<file path="config.mk">
export PLATFORM = ihp-sg13g2
export DESIGN_NAME = usb_bitstuff_tx
export DESIGN_NICKNAME = d
export VERILOG_FILES = /design/src/rtl/usb_bitstuff_tx.sv
export SDC_FILE = /design/constraint.sdc
export NUM_CORES = 1
export LEC_CHECK = 0
export BUFFER_PORTS_ARGS = -buffer_cell sg13g2_buf_2
export CAP_MARGIN = 0
export CORE_MARGIN = 22
export CORE_UTILIZATION = 30
export CTS_BUF_LIST = sg13g2_buf_4 sg13g2_buf_8
export CTS_CLUSTER_DIAMETER = 200
export DETAILED_ROUTE_END_ITERATION = 6
export HOLD_SLACK_MARGIN = 0.05
export SYNTH_ARGS = -nofsm -noshare
export SYNTH_HDL_FRONTEND = slang
export SYNTH_SLANG_ARGS = --single-unit
</file>
<file path="constraint.sdc">
create_clock -name clk_i -period 2.4 [get_ports clk_i]
set_clock_uncertainty 0.1 [all_clocks]
set_input_delay 0.48 -clock clk_i [delete_from_list [all_inputs] [get_ports clk_i]]
set_output_delay 0.48 -clock clk_i [all_outputs]
set_load 0.1 [all_outputs]
</file>
<file path="src/rtl/usb_bitstuff_tx.sv">
// USB transmit serializer with bit stuffing: bytes in over valid/ready, one bit per clock out, LSB first.
// Optional trailing stuff bit after the final data bit is enabled with `define USB_BITSTUFF_TAIL_EN.
module usb_bitstuff_tx #(
  parameter int STUFF_LEN = 6,
  parameter int DATA_W    = 8
) (
  input  logic              clk_i,
  input  logic              resetn_i,
  input  logic [DATA_W-1:0] data_i,
  input  logic              last_i,
  input  logic              valid_i,
  output logic              ready_o,
  output logic              bit_o,
  output logic              bit_valid_o,
  output logic              stuffed_o,
  output logic              underrun_o
);

  localparam int IDX_W = (DATA_W > 1) ? $clog2(DATA_W) : 1;

  typedef enum logic [1:0] {S_IDLE, S_DATA, S_STUFF} state_t;

  state_t            state_q, state_d;
  logic [DATA_W-1:0] shreg_q, shreg_d;
  logic [IDX_W-1:0]  idx_q, idx_d;
  logic [2:0]        ones_q, ones_d;
  logic              last_q, last_d;
  logic              end_stuff_q, end_stuff_d;
  logic              bit_d, bit_valid_d, stuffed_d, underrun_d;
  logic              cur_bit, at_end, trig, byte_done, do_load, tail_en;

`ifdef USB_BITSTUFF_TAIL_EN
  assign tail_en = 1'b1;
`else
  assign tail_en = 1'b0;
`endif

  assign cur_bit = shreg_q[idx_q];
  assign at_end  = (idx_q == IDX_W'(DATA_W - 1));
  assign trig    = (state_q == S_DATA) && cur_bit && (ones_q == 3'(STUFF_LEN - 1));

  // A stuff pending on the final bit holds ready_o off until the stuff cycle itself.
  assign ready_o = (state_q == S_IDLE) ||
                   ((state_q == S_DATA) && at_end && !trig && !last_q) ||
                   ((state_q == S_STUFF) && end_stuff_q && !last_q);

  always_comb begin
    state_d     = state_q;
    shreg_d     = shreg_q;
    idx_d       = idx_q;
    ones_d      = ones_q;
    last_d      = last_q;
    end_stuff_d = end_stuff_q;
    underrun_d  = 1'b0;
    byte_done   = 1'b0;
    do_load     = 1'b0;

    case (state_q)
      S_IDLE: begin
        ones_d  = '0;
        do_load = valid_i;
      end
      S_DATA: begin
        ones_d = cur_bit ? ones_q + 3'd1 : '0;
        if (trig) begin
          ones_d = '0;
          if (at_end && last_q && !tail_en) begin
            state_d = S_IDLE;
          end else begin
            state_d     = S_STUFF;
            end_stuff_d = at_end;
          end
        end else if (!at_end) begin
          idx_d = idx_q + IDX_W'(1);
        end else begin
          byte_done = 1'b1;
        end
      end
      S_STUFF: begin
        ones_d = '0;
        if (end_stuff_q) begin
          byte_done = 1'b1;
        end else begin
          state_d = S_DATA;
          idx_d   = idx_q + IDX_W'(1);
        end
      end
      default: state_d = S_IDLE;
    endcase

    if (byte_done) begin
      if (last_q) begin
        state_d = S_IDLE;
      end else if (valid_i) begin
        do_load = 1'b1;
      end else begin
        underrun_d = 1'b1;
        state_d    = S_IDLE;
      end
    end

    if (do_load) begin
      state_d     = S_DATA;
      shreg_d     = data_i;
      last_d      = last_i;
      idx_d       = '0;
      end_stuff_d = 1'b0;
    end

    if (state_d == S_IDLE) ones_d = '0;

    // Outputs are registered: compute what the next cycle will present.
    bit_valid_d = (state_d != S_IDLE);
    stuffed_d   = (state_d == S_STUFF);
    bit_d       = (state_d == S_DATA) ? shreg_d[idx_d] : (state_d != S_STUFF);
  end

  always_ff @(posedge clk_i) begin
    if (!resetn_i) begin
      state_q     <= S_IDLE;
      shreg_q     <= '0;
      idx_q       <= '0;
      ones_q      <= '0;
      last_q      <= 1'b0;
      end_stuff_q <= 1'b0;
      bit_o       <= 1'b1;
      bit_valid_o <= 1'b0;
      stuffed_o   <= 1'b0;
      underrun_o  <= 1'b0;
    end else begin
      state_q     <= state_d;
      shreg_q     <= shreg_d;
      idx_q       <= idx_d;
      ones_q      <= ones_d;
      last_q      <= last_d;
      end_stuff_q <= end_stuff_d;
      bit_o       <= bit_d;
      bit_valid_o <= bit_valid_d;
      stuffed_o   <= stuffed_d;
      underrun_o  <= underrun_d;
    end
  end

endmodule

</file>
<file path="ihp-sg13g2_excerpts/config.mk">
# Excerpt of ihp-sg13g2/config.mk
# A value set with ?= is a default, which the design's own settings replace.
export DONT_USE_CELLS += \
sg13g2_lgcp_1 \
sg13g2_sighold \
sg13g2_slgcp_1 \
sg13g2_dfrbp_2
export MIN_ROUTING_LAYER    ?= Metal2
export MAX_ROUTING_LAYER    ?= Metal5
</file>
<file path="ihp-sg13g2_excerpts/tech.lef">
# Excerpt of ihp-sg13g2/lef/sg13g2_tech.lef
LAYER Metal2
  TYPE ROUTING ;
  DIRECTION VERTICAL ;
  PITCH 0.48 ;
  WIDTH 0.20 ;
END Metal2
LAYER Metal3
  TYPE ROUTING ;
  DIRECTION HORIZONTAL ;
  PITCH 0.42 ;
  WIDTH 0.20 ;
END Metal3
LAYER Metal4
  TYPE ROUTING ;
  DIRECTION VERTICAL ;
  PITCH 0.48 ;
  WIDTH 0.20 ;
END Metal4
LAYER Metal5
  TYPE ROUTING ;
  DIRECTION HORIZONTAL ;
  PITCH 0.42 ;
  WIDTH 0.20 ;
END Metal5
# Excerpt of ihp-sg13g2/lef/sg13g2_stdcell.lef
SITE CoreSite
  CLASS CORE ;
  SIZE 0.48 BY 3.78 ;
END CoreSite
</file>
<file path="ihp-sg13g2_excerpts/setRC.tcl">
# Excerpt of ihp-sg13g2/setRC.tcl
# Resistance in kohm and capacitance in pF, per um of wire. Final timing uses extracted values instead.
set_layer_rc -layer Metal2 -resistance 2.53519E-03 -capacitance 1.69121E-04
set_layer_rc -layer Metal3 -resistance 1.54329E-03 -capacitance 1.82832E-04
set_layer_rc -layer Metal4 -resistance 6.31424E-04 -capacitance 1.66454E-04
set_layer_rc -layer Metal5 -resistance 6.84051E-04 -capacitance 8.57431E-05
set_wire_rc -signal -resistance 2.07259E-03 -capacitance 1.73072E-04
set_wire_rc -clock -resistance 2.48603E-03 -capacitance 1.44812E-04
</file>
<file path="ihp-sg13g2_excerpts/cells.lib">
/* Parts of the Liberty data used for synthesis and timing (excerpt, values as in the source).
   Cells: for some kinds of gate, the type with the most total area after synthesis of run 1. It
   also covers part of the worst setup path after layout of run 1. Some of that path's arcs have
   their delay table, in full. Where several tables fit an arc's edges, the slowest sets its delay;
   tables that set no delay on this path are left out. Everything else is left out. */
/* ihp-sg13g2/lib/sg13g2_stdcell_typ_1p20V_25C.lib */
library (sg13g2_stdcell_typ_1p20V_25C) {
  delay_model : table_lookup;
  capacitive_load_unit (1,pf);
  leakage_power_unit : "1pW";
  time_unit : "1ns";
  voltage_unit : "1V";
  nom_temperature : 25;
  nom_voltage : 1.2;
  operating_conditions (sg13g2_stdcell_typ_1p20V_25C) {
    process : 1;
    temperature : 25;
    voltage : 1.2;
  }
  lu_table_template (TIMING_DELAY_7x7ds1) {
    variable_1 : input_net_transition;
    variable_2 : total_output_net_capacitance;
  }
  cell (sg13g2_a21oi_1) {
    area : 9.072;
    cell_leakage_power : 114.477;
    pin (Y) {
      direction : "output";
      function : "!((A1*A2)+B1)";
    }
    pin (A1) {
      direction : "input";
      capacitance : 0.00301392;
    }
    pin (A2) {
      direction : "input";
      capacitance : 0.00304949;
    }
    pin (B1) {
      direction : "input";
      capacitance : 0.00287829;
    }
  }
  cell (sg13g2_a22oi_1) {
    area : 10.8486;
    pin (Y) {
      direction : "output";
      function : "!((A1*A2)+(B1*B2))";
      timing () {
        related_pin : "B1";
        timing_sense : negative_unate;
        timing_type : combinational;
        when : "(A1 * !A2)";
        cell_rise (TIMING_DELAY_7x7ds1) {
          index_1 ("0.0186, 0.0966, 0.174, 0.3294, 0.6408, 1.263, 2.5074");
          index_2 ("0.001, 0.0234, 0.039, 0.0648, 0.108, 0.18, 0.3");
          values ( \
            "0.0570122, 0.189285, 0.279486, 0.428416, 0.677611, 1.09264, 1.78424", \
            "0.0875936, 0.225227, 0.315707, 0.46484, 0.714441, 1.12967, 1.82213", \
            "0.108453, 0.259634, 0.350844, 0.499918, 0.749359, 1.16515, 1.85599", \
            "0.1374, 0.321113, 0.41991, 0.572738, 0.822456, 1.23777, 1.92887", \
            "0.176961, 0.416226, 0.535882, 0.70812, 0.969771, 1.38781, 2.07851", \
            "0.227735, 0.547114, 0.701041, 0.916426, 1.22169, 1.67299, 2.37297", \
            "0.292571, 0.718108, 0.926576, 1.20906, 1.60081, 2.14383, 2.92616" \
          );
        }
      }
    }
    pin (A1) {
      direction : "input";
      capacitance : 0.00310361;
    }
    pin (A2) {
      direction : "input";
      capacitance : 0.00309569;
    }
    pin (B1) {
      direction : "input";
      capacitance : 0.00303787;
    }
    pin (B2) {
      direction : "input";
      capacitance : 0.00301539;
    }
  }
  cell (sg13g2_buf_1) {
    area : 7.2576;
    pin (X) {
      direction : "output";
      function : "A";
      timing () {
        related_pin : "A";
        timing_sense : positive_unate;
        timing_type : combinational;
        cell_rise (TIMING_DELAY_7x7ds1) {
          index_1 ("0.0186, 0.0966, 0.174, 0.3294, 0.6408, 1.263, 2.5074");
          index_2 ("0.001, 0.0234, 0.039, 0.0648, 0.108, 0.18, 0.3");
          values ( \
            "0.0497009, 0.115315, 0.158891, 0.230819, 0.350969, 0.551218, 0.884669", \
            "0.0829743, 0.149228, 0.192875, 0.26469, 0.385024, 0.585176, 0.91895", \
            "0.103788, 0.170779, 0.214343, 0.286279, 0.406452, 0.606907, 0.940268", \
            "0.132908, 0.202704, 0.246186, 0.317797, 0.437829, 0.63809, 0.971759", \
            "0.172056, 0.249008, 0.292117, 0.363637, 0.483223, 0.683356, 1.01661", \
            "0.224761, 0.315172, 0.358203, 0.429152, 0.5489, 0.747993, 1.08054", \
            "0.295565, 0.406667, 0.45348, 0.525325, 0.64542, 0.845755, 1.1786" \
          );
        }
      }
    }
    pin (A) {
      direction : "input";
      capacitance : 0.00226339;
    }
  }
  cell (sg13g2_dfrbpq_1) {
    area : 48.9888;
    cell_leakage_power : 510.516;
    pin (Q) {
      direction : "output";
      function : "IQ";
      timing () {
        related_pin : "CLK";
        timing_sense : non_unate;
        timing_type : rising_edge;
        cell_rise (TIMING_DELAY_7x7ds1) {
          index_1 ("0.0186, 0.0966, 0.174, 0.3294, 0.6408, 1.263, 2.5074");
          index_2 ("0.001, 0.0234, 0.039, 0.0648, 0.108, 0.18, 0.3");
          values ( \
            "0.156312, 0.221556, 0.264872, 0.336742, 0.456284, 0.655461, 0.98727", \
            "0.193883, 0.259702, 0.303134, 0.374646, 0.494267, 0.693571, 1.02603", \
            "0.219552, 0.28525, 0.328671, 0.400172, 0.519756, 0.718981, 1.05283", \
            "0.258003, 0.323679, 0.367198, 0.438686, 0.558207, 0.75734, 1.0894", \
            "0.313349, 0.378983, 0.422406, 0.494019, 0.613563, 0.812697, 1.14462", \
            "0.389671, 0.455303, 0.498808, 0.570266, 0.689911, 0.889149, 1.22102", \
            "0.492522, 0.55849, 0.601935, 0.673454, 0.793027, 0.992345, 1.32417" \
          );
        }
      }
    }
    pin (CLK) {
      direction : "input";
      capacitance : 0.00276968;
    }
    pin (D) {
      direction : "input";
      capacitance : 0.00141962;
    }
    pin (RESET_B) {
      direction : "input";
      capacitance : 0.00508666;
    }
    ff (IQ,IQN) {
      clear : "RESET_B'";
      clocked_on : "CLK";
      next_state : "D";
    }
  }
  cell (sg13g2_mux2_1) {
    area : 18.144;
    cell_leakage_power : 246.339;
    pin (X) {
      direction : "output";
      function : "(!S*A0)+(S*A1)";
    }
    pin (A0) {
      direction : "input";
      capacitance : 0.00278055;
    }
    pin (A1) {
      direction : "input";
      capacitance : 0.00288461;
    }
    pin (S) {
      direction : "input";
      capacitance : 0.00505031;
    }
  }
  cell (sg13g2_o21ai_1) {
    area : 9.072;
    cell_leakage_power : 126.64;
    pin (Y) {
      direction : "output";
      function : "!((A1+A2)*B1)";
    }
    pin (A1) {
      direction : "input";
      capacitance : 0.00337155;
    }
    pin (A2) {
      direction : "input";
      capacitance : 0.0033406;
    }
    pin (B1) {
      direction : "input";
      capacitance : 0.00320963;
    }
  }
}
</file>
== Word level (Yosys, flattened, before mapping) ==
Cells that the tools add are included.
Cells by class
  $add $sub $neg: 2
  order comparisons: 2
  equality and inequality tests: 7
  multiplexer cells: 31
  bitwise operators: 3
  reductions and logical operators: 21
Operator list (count)
  $mux W3: 6
  $mux W2: 7
  $pmux W3 S2: 2
  $mux W1: 11
  $logic_and A1 B1 Y1: 8
  $lt A3 B4 Y1 const B: 2
  $mux W8: 1
  $add A3 B1 Y3 const B: 2
  $bmux W1 S3: 2
  $eq A3 B3 Y1 const B: 2
  $pmux W2 S3: 1
  $reduce_or A2 Y1: 3
  $eq A2 B1 Y1 const B: 2
  $eq A2 B2 Y1 const B: 2
  $logic_not A2 Y1: 2
  $reduce_bool A2 Y1: 2
  $not A1 Y1: 3
  $reduce_and A3 Y1: 1
  $reduce_or A3 Y1: 1
  $logic_not A1 Y1: 2
  $logic_or A1 B1 Y1: 2
  $ne A2 B2 Y1 const B: 1
  $pmux W1 S2: 1
Storage, ports and cells
  flip-flop bits (word level): 22
  input port bits: 12
  output and inout bits: 5
  word-level logic and storage cells: 76

== Logic depth before layout (Yosys ltp) ==
Gate-level depths: netlist of run 1.
  word-level depth: 12
  depth in mapped cells: 11
  gate-level depth less buffers: 8

== Worst setup path after synthesis of run 1 ==
No wires, ideal clock.
  kind: register to output
  from: register state_q[1]
  to: output ready_o
  arrival: 1.308 ns
  slack: 0.512 ns
  cell stages (with the launch flop): 6
  path buffers: 0
  cell sequence: dfrbpq_1 -> inv_1 -> nand2b_1 -> a22oi_1 -> o21ai_1 -> inv_1
Between the ends
  cells in the longest elaborated chain, start to end: 8
Ends and longest elaborated chain
  start, declared: line 23  | state_t state_q, state_d;
  start signal, assigned: line 131  | state_q <= state_d;
  $eq A2 B1 Y1: line 40, 44
  $logic_and A1 B1 Y1 (2 in series): line 40  | assign trig = (state_q == S_DATA) && cur_bit && (ones_q == 3'(STUFF_LEN - 1));
  $logic_not A1 Y1: line 44  | ((state_q == S_DATA) && at_end && !trig && !last_q) ||
  $logic_and A1 B1 Y1 (2 in series): line 44
  $logic_or A1 B1 Y1: line 43  | assign ready_o = (state_q == S_IDLE) ||
  $logic_or A1 B1 Y1 *: line 44
  end, declared: line 12  | output logic ready_o,
Mark *: on every way between the ends. The rest lies on a longest branch, timed or not.

== Worst setup path after layout of run 1 ==
  from: register idx_q[0]
  to: output ready_o
Between the ends
  cells in the longest elaborated chain, start to end: 9
Ends and longest elaborated chain
  start, declared: line 25  | logic [IDX_W-1:0] idx_q, idx_d;
  start signal, assigned: line 133  | idx_q <= idx_d;
  $bmux W1 S3: line 38  | assign cur_bit = shreg_q[idx_q];
  $mux W1 (not written as such): line 38
  $logic_and A1 B1 Y1 (2 in series): line 40
  $logic_not A1 Y1: line 44
  $logic_and A1 B1 Y1 * (2 in series): line 44
  $logic_or A1 B1 Y1 *: line 43
  $logic_or A1 B1 Y1 *: line 44
Mark *: on every way between the ends. The rest lies on a longest branch, timed or not. The select of a mux whose other input is x is not followed.

== The excerpt's cells in the synthesized netlist of run 1 ==
Instances and area
  dfrbpq_1: count 21, area 1028.8 sq um
  mux2_1: count 13, area 235.9 sq um
  o21ai_1: count 13, area 117.9 sq um
  a21oi_1: count 12, area 108.9 sq um
  a22oi_1: count 6, area 65.1 sq um
  buf_1: count 1, area 7.3 sq um
  types not in the excerpt (24): count 108, area 1030.6 sq um
  total: count 174, area 2594.4 sq um

== Worst setup path after layout of run 1, arc by arc ==
Extracted parasitics: loads include the wires, and delays are computed at the effective capacitance, not at the whole load.
Start of the path
  kind: register to output
  clock arrival at the launching flip-flop: 0.1924 ns
Arcs
  dfrbpq_1: arc CLK->Q, edge in and out rise->rise, input wire delay 0.0000 ns, input transition 0.0424 ns, fanout 5, load 0.0176 pF, cell delay 0.2161 ns, arrival at the output 0.4085 ns
  buf_1: arc A->X, edge in and out rise->rise, input wire delay 0.0002 ns, input transition 0.0793 ns, fanout 8, load 0.0317 pF, cell delay 0.1648 ns, arrival at the output 0.5735 ns
  nand3_1: arc B->Y, edge in and out rise->fall, input wire delay 0.0002 ns, input transition 0.1349 ns, fanout 7, load 0.0305 pF, cell delay 0.2812 ns, arrival at the output 0.8548 ns
  nand2b_1: arc A_N->Y, edge in and out fall->fall, input wire delay 0.0006 ns, input transition 0.2734 ns, fanout 2, load 0.0071 pF, cell delay 0.1590 ns, arrival at the output 1.0144 ns
  a22oi_1: arc B1->Y, edge in and out fall->rise, input wire delay 0.0000 ns, input transition 0.0655 ns, fanout 1, load 0.0042 pF, cell delay 0.0944 ns, arrival at the output 1.1089 ns
  o21ai_1: arc B1->Y, edge in and out rise->fall, input wire delay 0.0000 ns, input transition 0.0796 ns, fanout 4, load 0.0167 pF, cell delay 0.1236 ns, arrival at the output 1.2325 ns
  inv_1: arc A->Y, edge in and out fall->rise, input wire delay 0.0001 ns, input transition 0.1170 ns, fanout 1, load 0.0055 pF, cell delay 0.0611 ns, arrival at the output 1.2937 ns
  buf_2: arc A->X, edge in and out rise->rise, input wire delay 0.0000 ns, input transition 0.0471 ns, fanout 1, load 0.1021 pF, cell delay 0.2168 ns, arrival at the output 1.5106 ns
End of the path
  arrival: 1.5118 ns
  data required time: 1.8200 ns
  slack: 0.3082 ns

==> results.txt, run 1 <==
Gr usage total - 0.03789
Vias in the first global route - 1,241
Fmax - 0.4780 GHz
Cts-stage hold buffer count - 0
First-pass GRT wire length - 8.049 mm
Synth cell types - 30
Synth warn - 1
Max FO, Critical Path - 8
Final Max Tran Viols - 0
Pins over their fanout limit - 0
CTS tree - done
IO Count - 17
N_diodes - 0
Initial antenna violation count - 0
Min-delay worst type - reg2reg
Post-synthesis cell area - 2595 um^2
Arr. time, crit path - 1.51 ns
Initial DRC Count - 135
CTS Sinks - 21
Crit. End Element - output port
Core Rows - 24
Util after Layout - 0.3450
Final min period - 2.092 ns
CTS Buf Count - 5
H-tree Lvls - 2
Final setup TNS - 0 ns
CP max stage cell - nand3_1
Largest net degree at the start of global routing - 9
Share of layout cells above drive strength 1 - 0.1290
Endpoints failing hold - 0
Clock Latency Late Sink - 0.19 ns
Worst path cell trace - buf_1, nand3_1, nand2b_1, a22oi_1, o21ai_1, inv_1, buf_2
Number of buffers added on ports - 16
Largest stage delay, worst path - 0.28 ns
# fillers - 566
Post-CTS Setup Inserts - 0
Max-cap violations - 0
DP Wirelength - 3.812 mm
Max-slew headroom - 0.8647
Synthesized area per cell - 14.91 um^2
P&R area growth vs syn - 11.75%
Final period utilization - 0.8716
Critical path data required time - 1.82 ns
RSZ-0062 raised after global routing - no
Vias - 1,324
Synthesized instance count - 174
GRT Residual Overflow - 0
Root Driver - buf_4
GP Congestion - 0.4738
Startpoint types - register
Die Footprint - 18,770 um^2
Reg clk slew, reported paths - 0.04 ns
Pwr per Cell Area - 267.7 nW/um^2
Die Height - 137 um
Drt via density - 6.101
Chip width - 137 um
LEAKAGE - 351.6 nW
DRT Wirelength - 4.892 mm
Register area share after synthesis - 0.3965
Outcome - finished, final reports clean
WL/cell - 22.54 um
Initial Util - 0.3087
Final Setup Violations - 0
Number of routed nets with antenna violations - 0
Post-route DRC - 0
Tap cells - 0
Final Non-Filler Cells - 217
#FFs+latches synth - 21
Worst-Margin Slew - 0.3393 ns
Core area - 8404 um^2
Peak supply drop - 1.794 mV
Final net count - 228
Total power - 0.7762 mW
Crit path kind - reg2out
Drt pass-1 iters - 4
Cell count after placement - 209
CTS max path bufs - 2
PostCTS Resize Cnt - 0
-- state kept, by name, summed over array words and instances, names as in the netlist --
| name | count |
|---|---|
| ones_q | 3 |
| state_q | 2 |
| last_q | 1 |
| shreg_q | 8 |
| bit_valid_o | 1 |
| underrun_o | 1 |
| idx_q | 3 |
| bit_o | 1 |
| end_stuff_q | 1 |
-- synth_stat cells --
library cell  count  area [um^2]
a21o_1            2        25.40
a21oi_1          12        108.9
a21oi_2           1        14.52
a221oi_1          5        72.58
a22oi_1           6        65.09
and2_1           12        108.9
and4_1            1        14.52
buf_1             1        7.258
buf_4             5        72.58
buf_8             2        47.17
dfrbpq_1         21         1029
inv_1            12        65.32
inv_2             1        7.258
mux2_1           13        235.9
nand2_1          10        72.58
nand2_2           3        32.66
nand2b_1          8        72.58
nand3_1           5        45.36
nand3b_1          2        25.40
nand4_1           5        54.43
nor2_1           14        101.6
nor2_2            1        10.89
nor2b_1           5        45.36
nor3_1            5        45.36
nor4_1            4        43.55
o21ai_1          13        117.9
or2_1             2        18.14
or3_1             1        12.70
tiehi             1        7.258
xnor2_1           1        14.52
-- where the power goes --
group | internal [mW] | switching, mW
logic | 0.0466 | 0.0666
registers | 0.490 | 0.00983
clock network | 0.0805 | 0.0821
-- path summary, 6_finish.rpt --
path | from | endpoint | slack, ns | cells past startpoint
max | idx_q[0] | ready_o | 0.31 | 7
min | last_q | underrun_o | 0.23 | 1
max reg2reg | idx_q[0] | shreg_q[5] | 0.41 | 9
min reg2reg | last_q | underrun_o | 0.23 | 1
-- metrics by stage --
stage,area (um^2),hold WS [ns],setup slack (ns)
2_1_floorplan,2740,0.1755,0.5118
3_3_place_gp,2811,0.2178,0.5416
3_5_place_dp,2811,0.2203,0.4371
4_1_cts,2899,0.2331,0.3106
5_1_grt,2899,0.2461,0.1287
6_report,2899,0.2256,0.3082
-- placed cells by master, fill, tap and decap left out, types with 10 or more instances in the layout --
master	instances
dfrbpq_1	21
tiehi	21
buf_2	17
inv_1	15
nor2_1	14
o21ai_1	13
mux2_1	13
and2_1	12
a21oi_1	12
nand2_1	10
-- kinds of logic (layout without fill, tap and decap cells) --
group	Yosys count	in the layout	share of synthesized area
compound gates	39	39	0.1559
xor+xnor	1	1	0.005595
buf+inv	21	44	0.07693
flops	21	21	0.3965
mux	13	13	0.09092
other cells	1	21	0.002797
simple gates	78	78	0.2714
-- layer usage --
layer / up-vias / global-route usage / wire, um
Metal1: 688 / - / -
Metal2: 581 / 0.1068 / 2588
Metal3: 55 / 0.05185 / 1999
Metal4: 0 / 0 / 303
Metal5: - / 0 / 0
-- cell type report --
type | instances | area, um^2 | share of cell area
sequential | 21 | 1029 | 0.3548
inverter | 13 | 72.58 | 0.02503
clock inverter | 3 | 16.33 | 0.005632
clock buffer | 5 | 72.58 | 0.02503
multi-input combinational | 131 | 1359 | 0.4687
tie | 21 | 152.4 | 0.05257
timing repair buffer | 23 | 197.8 | 0.06821
-- critical path: cells and delay by family, from the launching register on --
family	cells	cell delay, ns
AO/OA/AOI/OAI	2	0.21
AND/OR/NAND/NOR	2	0.44
buffers and inverters	3	0.44
flip-flops	1	0.22
No activity file was read; power rests on OpenSTA's default activity.
==> run 2, diff against run 1 <==
CAP_MARGIN = 20   (was 0)
CORE_UTILIZATION = 50   (was 30)
PLACE_DENSITY = 0.71   (was default)
==> results.txt, run 2 (synthesis gave the netlist of run 1 again) <==
Worst path cell trace - buf_1, nand2_1, nand4_1, nand4_1, o21ai_1, inv_1, buf_2 (was buf_1, nand3_1, nand2b_1, a22oi_1, o21ai_1, inv_1, buf_2)
Peak supply drop - 2.040 mV (was 1.794 mV)
Share of layout cells above drive strength 1 - 0.1284 (was 0.1290)
Die Height - 116.0 um (was 137 um)
Initial antenna violation count - 0 (unchanged)
Largest stage delay, worst path - 0.25 ns (was 0.28 ns)
Pins over their fanout limit - 0 (unchanged)
Initial Util - 0.5332 (was 0.3087)
Endpoints failing hold - 0 (unchanged)
CTS Buf Count - 5 (unchanged)
Commonest non-fill, non-tap cells in the layout - 21 x dfrbpq_1, 21 x tiehi, 17 x buf_2, 15 x inv_1, 14 x nor2_1 (unchanged)
Largest register FFs - 8 (unchanged)
Number of routed nets with antenna violations - 0 (unchanged)
Final Max Tran Viols - 0 (unchanged)
Core area - 4866 um^2 (was 8404 um^2)
CP max stage cell - dfrbpq_1 (was nand3_1)
Critical path data required time - 1.82 ns (about the same)
RSZ-0062 raised after global routing - no (unchanged)
Vias - 1,301 (was 1,324)
Core Rows - 18 (was 24)
Clock Latency Late Sink - 0.19 ns (about the same)
Min-delay worst type - reg2reg (unchanged)
Max-slew headroom - 0.8706 (was 0.8647)
Cell count after placement - 210 (was 209)
CTS tree - done (unchanged)
H-tree Lvls - 2 (unchanged)
Fin area - 2907 um^2 (was 2899 um^2)
Post-route DRC - 0 (unchanged)
GRT Residual Overflow - 0 (unchanged)
Root Driver - buf_4 (unchanged)
Final setup TNS - 0 ns (unchanged)
Final Non-Filler Cells - 218 (was 217)
Final net count - 229 (was 228)
Top Registers - shreg_q (8), idx_q (3), ones_q (3) (unchanged)
DP Wirelength - 3.835 mm (was 3.812 mm)
Chip width - 116.0 um (was 137 um)
# fillers - 268 (was 566)
Vias in the first global route - 1,285 (was 1,241)
Initial DRC Count - 132 (was 135)
Reg clk slew, reported paths - 0.04 ns (about the same)
Pwr per Cell Area - 266.3 nW/um^2 (was 267.7 nW/um^2)
Largest net degree at the start of global routing - 9 (unchanged)
Total power - 0.7739 mW (was 0.7762 mW)
Final period utilization - 0.8562 (was 0.8716)
Post-CTS Setup Inserts - 0 (unchanged)
Critical path's most frequent cell - nand4_1
Number of buffers added on ports - 16 (unchanged)
Drt via density - 5.968 (was 6.101)
Final Setup Violations - 0 (unchanged)
Max FO, Critical Path - 7 (was 8)
Arr. time, crit path - 1.47 ns (was 1.51 ns)
Gr usage total - 0.05199 (was 0.03789)
N_diodes - 0 (unchanged)
DP Area - 2818 um^2 (was 2811 um^2)
Drt pass-1 iters - 4 (unchanged)
Max-cap violations - 0 (unchanged)
CTS max path bufs - 2 (unchanged)
CTS Sinks - 21 (unchanged)
IO Count - 17 (unchanged)
DRT Wirelength - 4.814 mm (was 4.892 mm)
Outcome - finished, final reports clean (unchanged)
Largest Register - shreg_q (unchanged)
Cts-stage hold buffer count - 0 (unchanged)
Tap cells - 0 (unchanged)
Final min period - 2.055 ns (was 2.092 ns)
P&R area growth vs syn - 12.03% (was 11.75%)
GP Congestion - 0.4755 (was 0.4738)
WL/cell - 22.08 um (was 22.54 um)
Die Footprint - 13,460 um^2 (was 18,770 um^2)
First-pass GRT wire length - 7.934 mm (was 8.049 mm)
Fmax - 0.4866 GHz (was 0.4780 GHz)
Worst Setup Slack, final - 0.3451 ns (was 0.3082 ns)
Crit. End Element - output port (unchanged)
Crit path kind - reg2out (unchanged)
Startpoint types - register (unchanged)
PostCTS Resize Cnt - 0 (unchanged)
Worst-Margin Slew - 0.3245 ns (was 0.3393 ns)
LEAKAGE - 133.7 nW (was 351.6 nW)
Place WS - 0.4455 ns (was 0.4371 ns)
run 2: critical path, delay by kind of cell (launching register included):
kind	cells	cell delay, ns
buffers and inverters	3	0.44
AND/OR/NAND/NOR	3	0.36
AO/OA/AOI/OAI	1	0.24
flip-flops	1	0.25
run 2: metrics by stage:
| step | util | hold slack, ns |
|---|---|---|
| 6_report | 0.5973 | 0.2437 |
| 5_1_grt | 0.5973 | 0.2704 |
| 4_1_cts | 0.5973 | 0.2466 |
| 3_5_place_dp | 0.5790 | 0.2343 |
| 3_3_place_gp | 0.5790 | 0.2176 |
| 2_1_floorplan | - | 0.1755 |
run 2: final cells by class:
class / count / area (um^2) / area share
clock inverter: 3 / 16.33 / 0.005618
timing repair buffer: 24 / 205.0 / 0.07054
multi-input combinational: 131 / 1359 / 0.4675
sequential: 21 / 1029 / 0.3539
tie: 21 / 152.4 / 0.05243
clock buffer: 5 / 72.58 / 0.02497
inverter: 13 / 72.58 / 0.02497
run 2: final timing paths:
kind	start	end	slack [ns]	cells after the start
min reg2reg	ones_q[1]	ones_q[2]	0.24	2
max	idx_q[0]	ready_o	0.35	7
min	ones_q[1]	ones_q[2]	0.24	2
max reg2reg	idx_q[0]	bit_o	0.42	10
run 2: report_power, final:
part | total (mW) | switching, mW | internal [mW]
logic | 0.113 | 0.0664 | 0.0465
clock network | 0.160 | 0.0794 | 0.0805
registers | 0.501 | 0.0107 | 0.490
total | 0.774 | 0.157 | 0.617
run 2: metal layers:
layer | vias up | wire length, um | track usage
Metal1 | 691 | - | -
Metal2 | 569 | 2580 | 0.1407
Metal3 | 41 | 1985 | 0.07312
Metal4 | 0 | 249 | 0.003483
Metal5 | - | 0 | 0
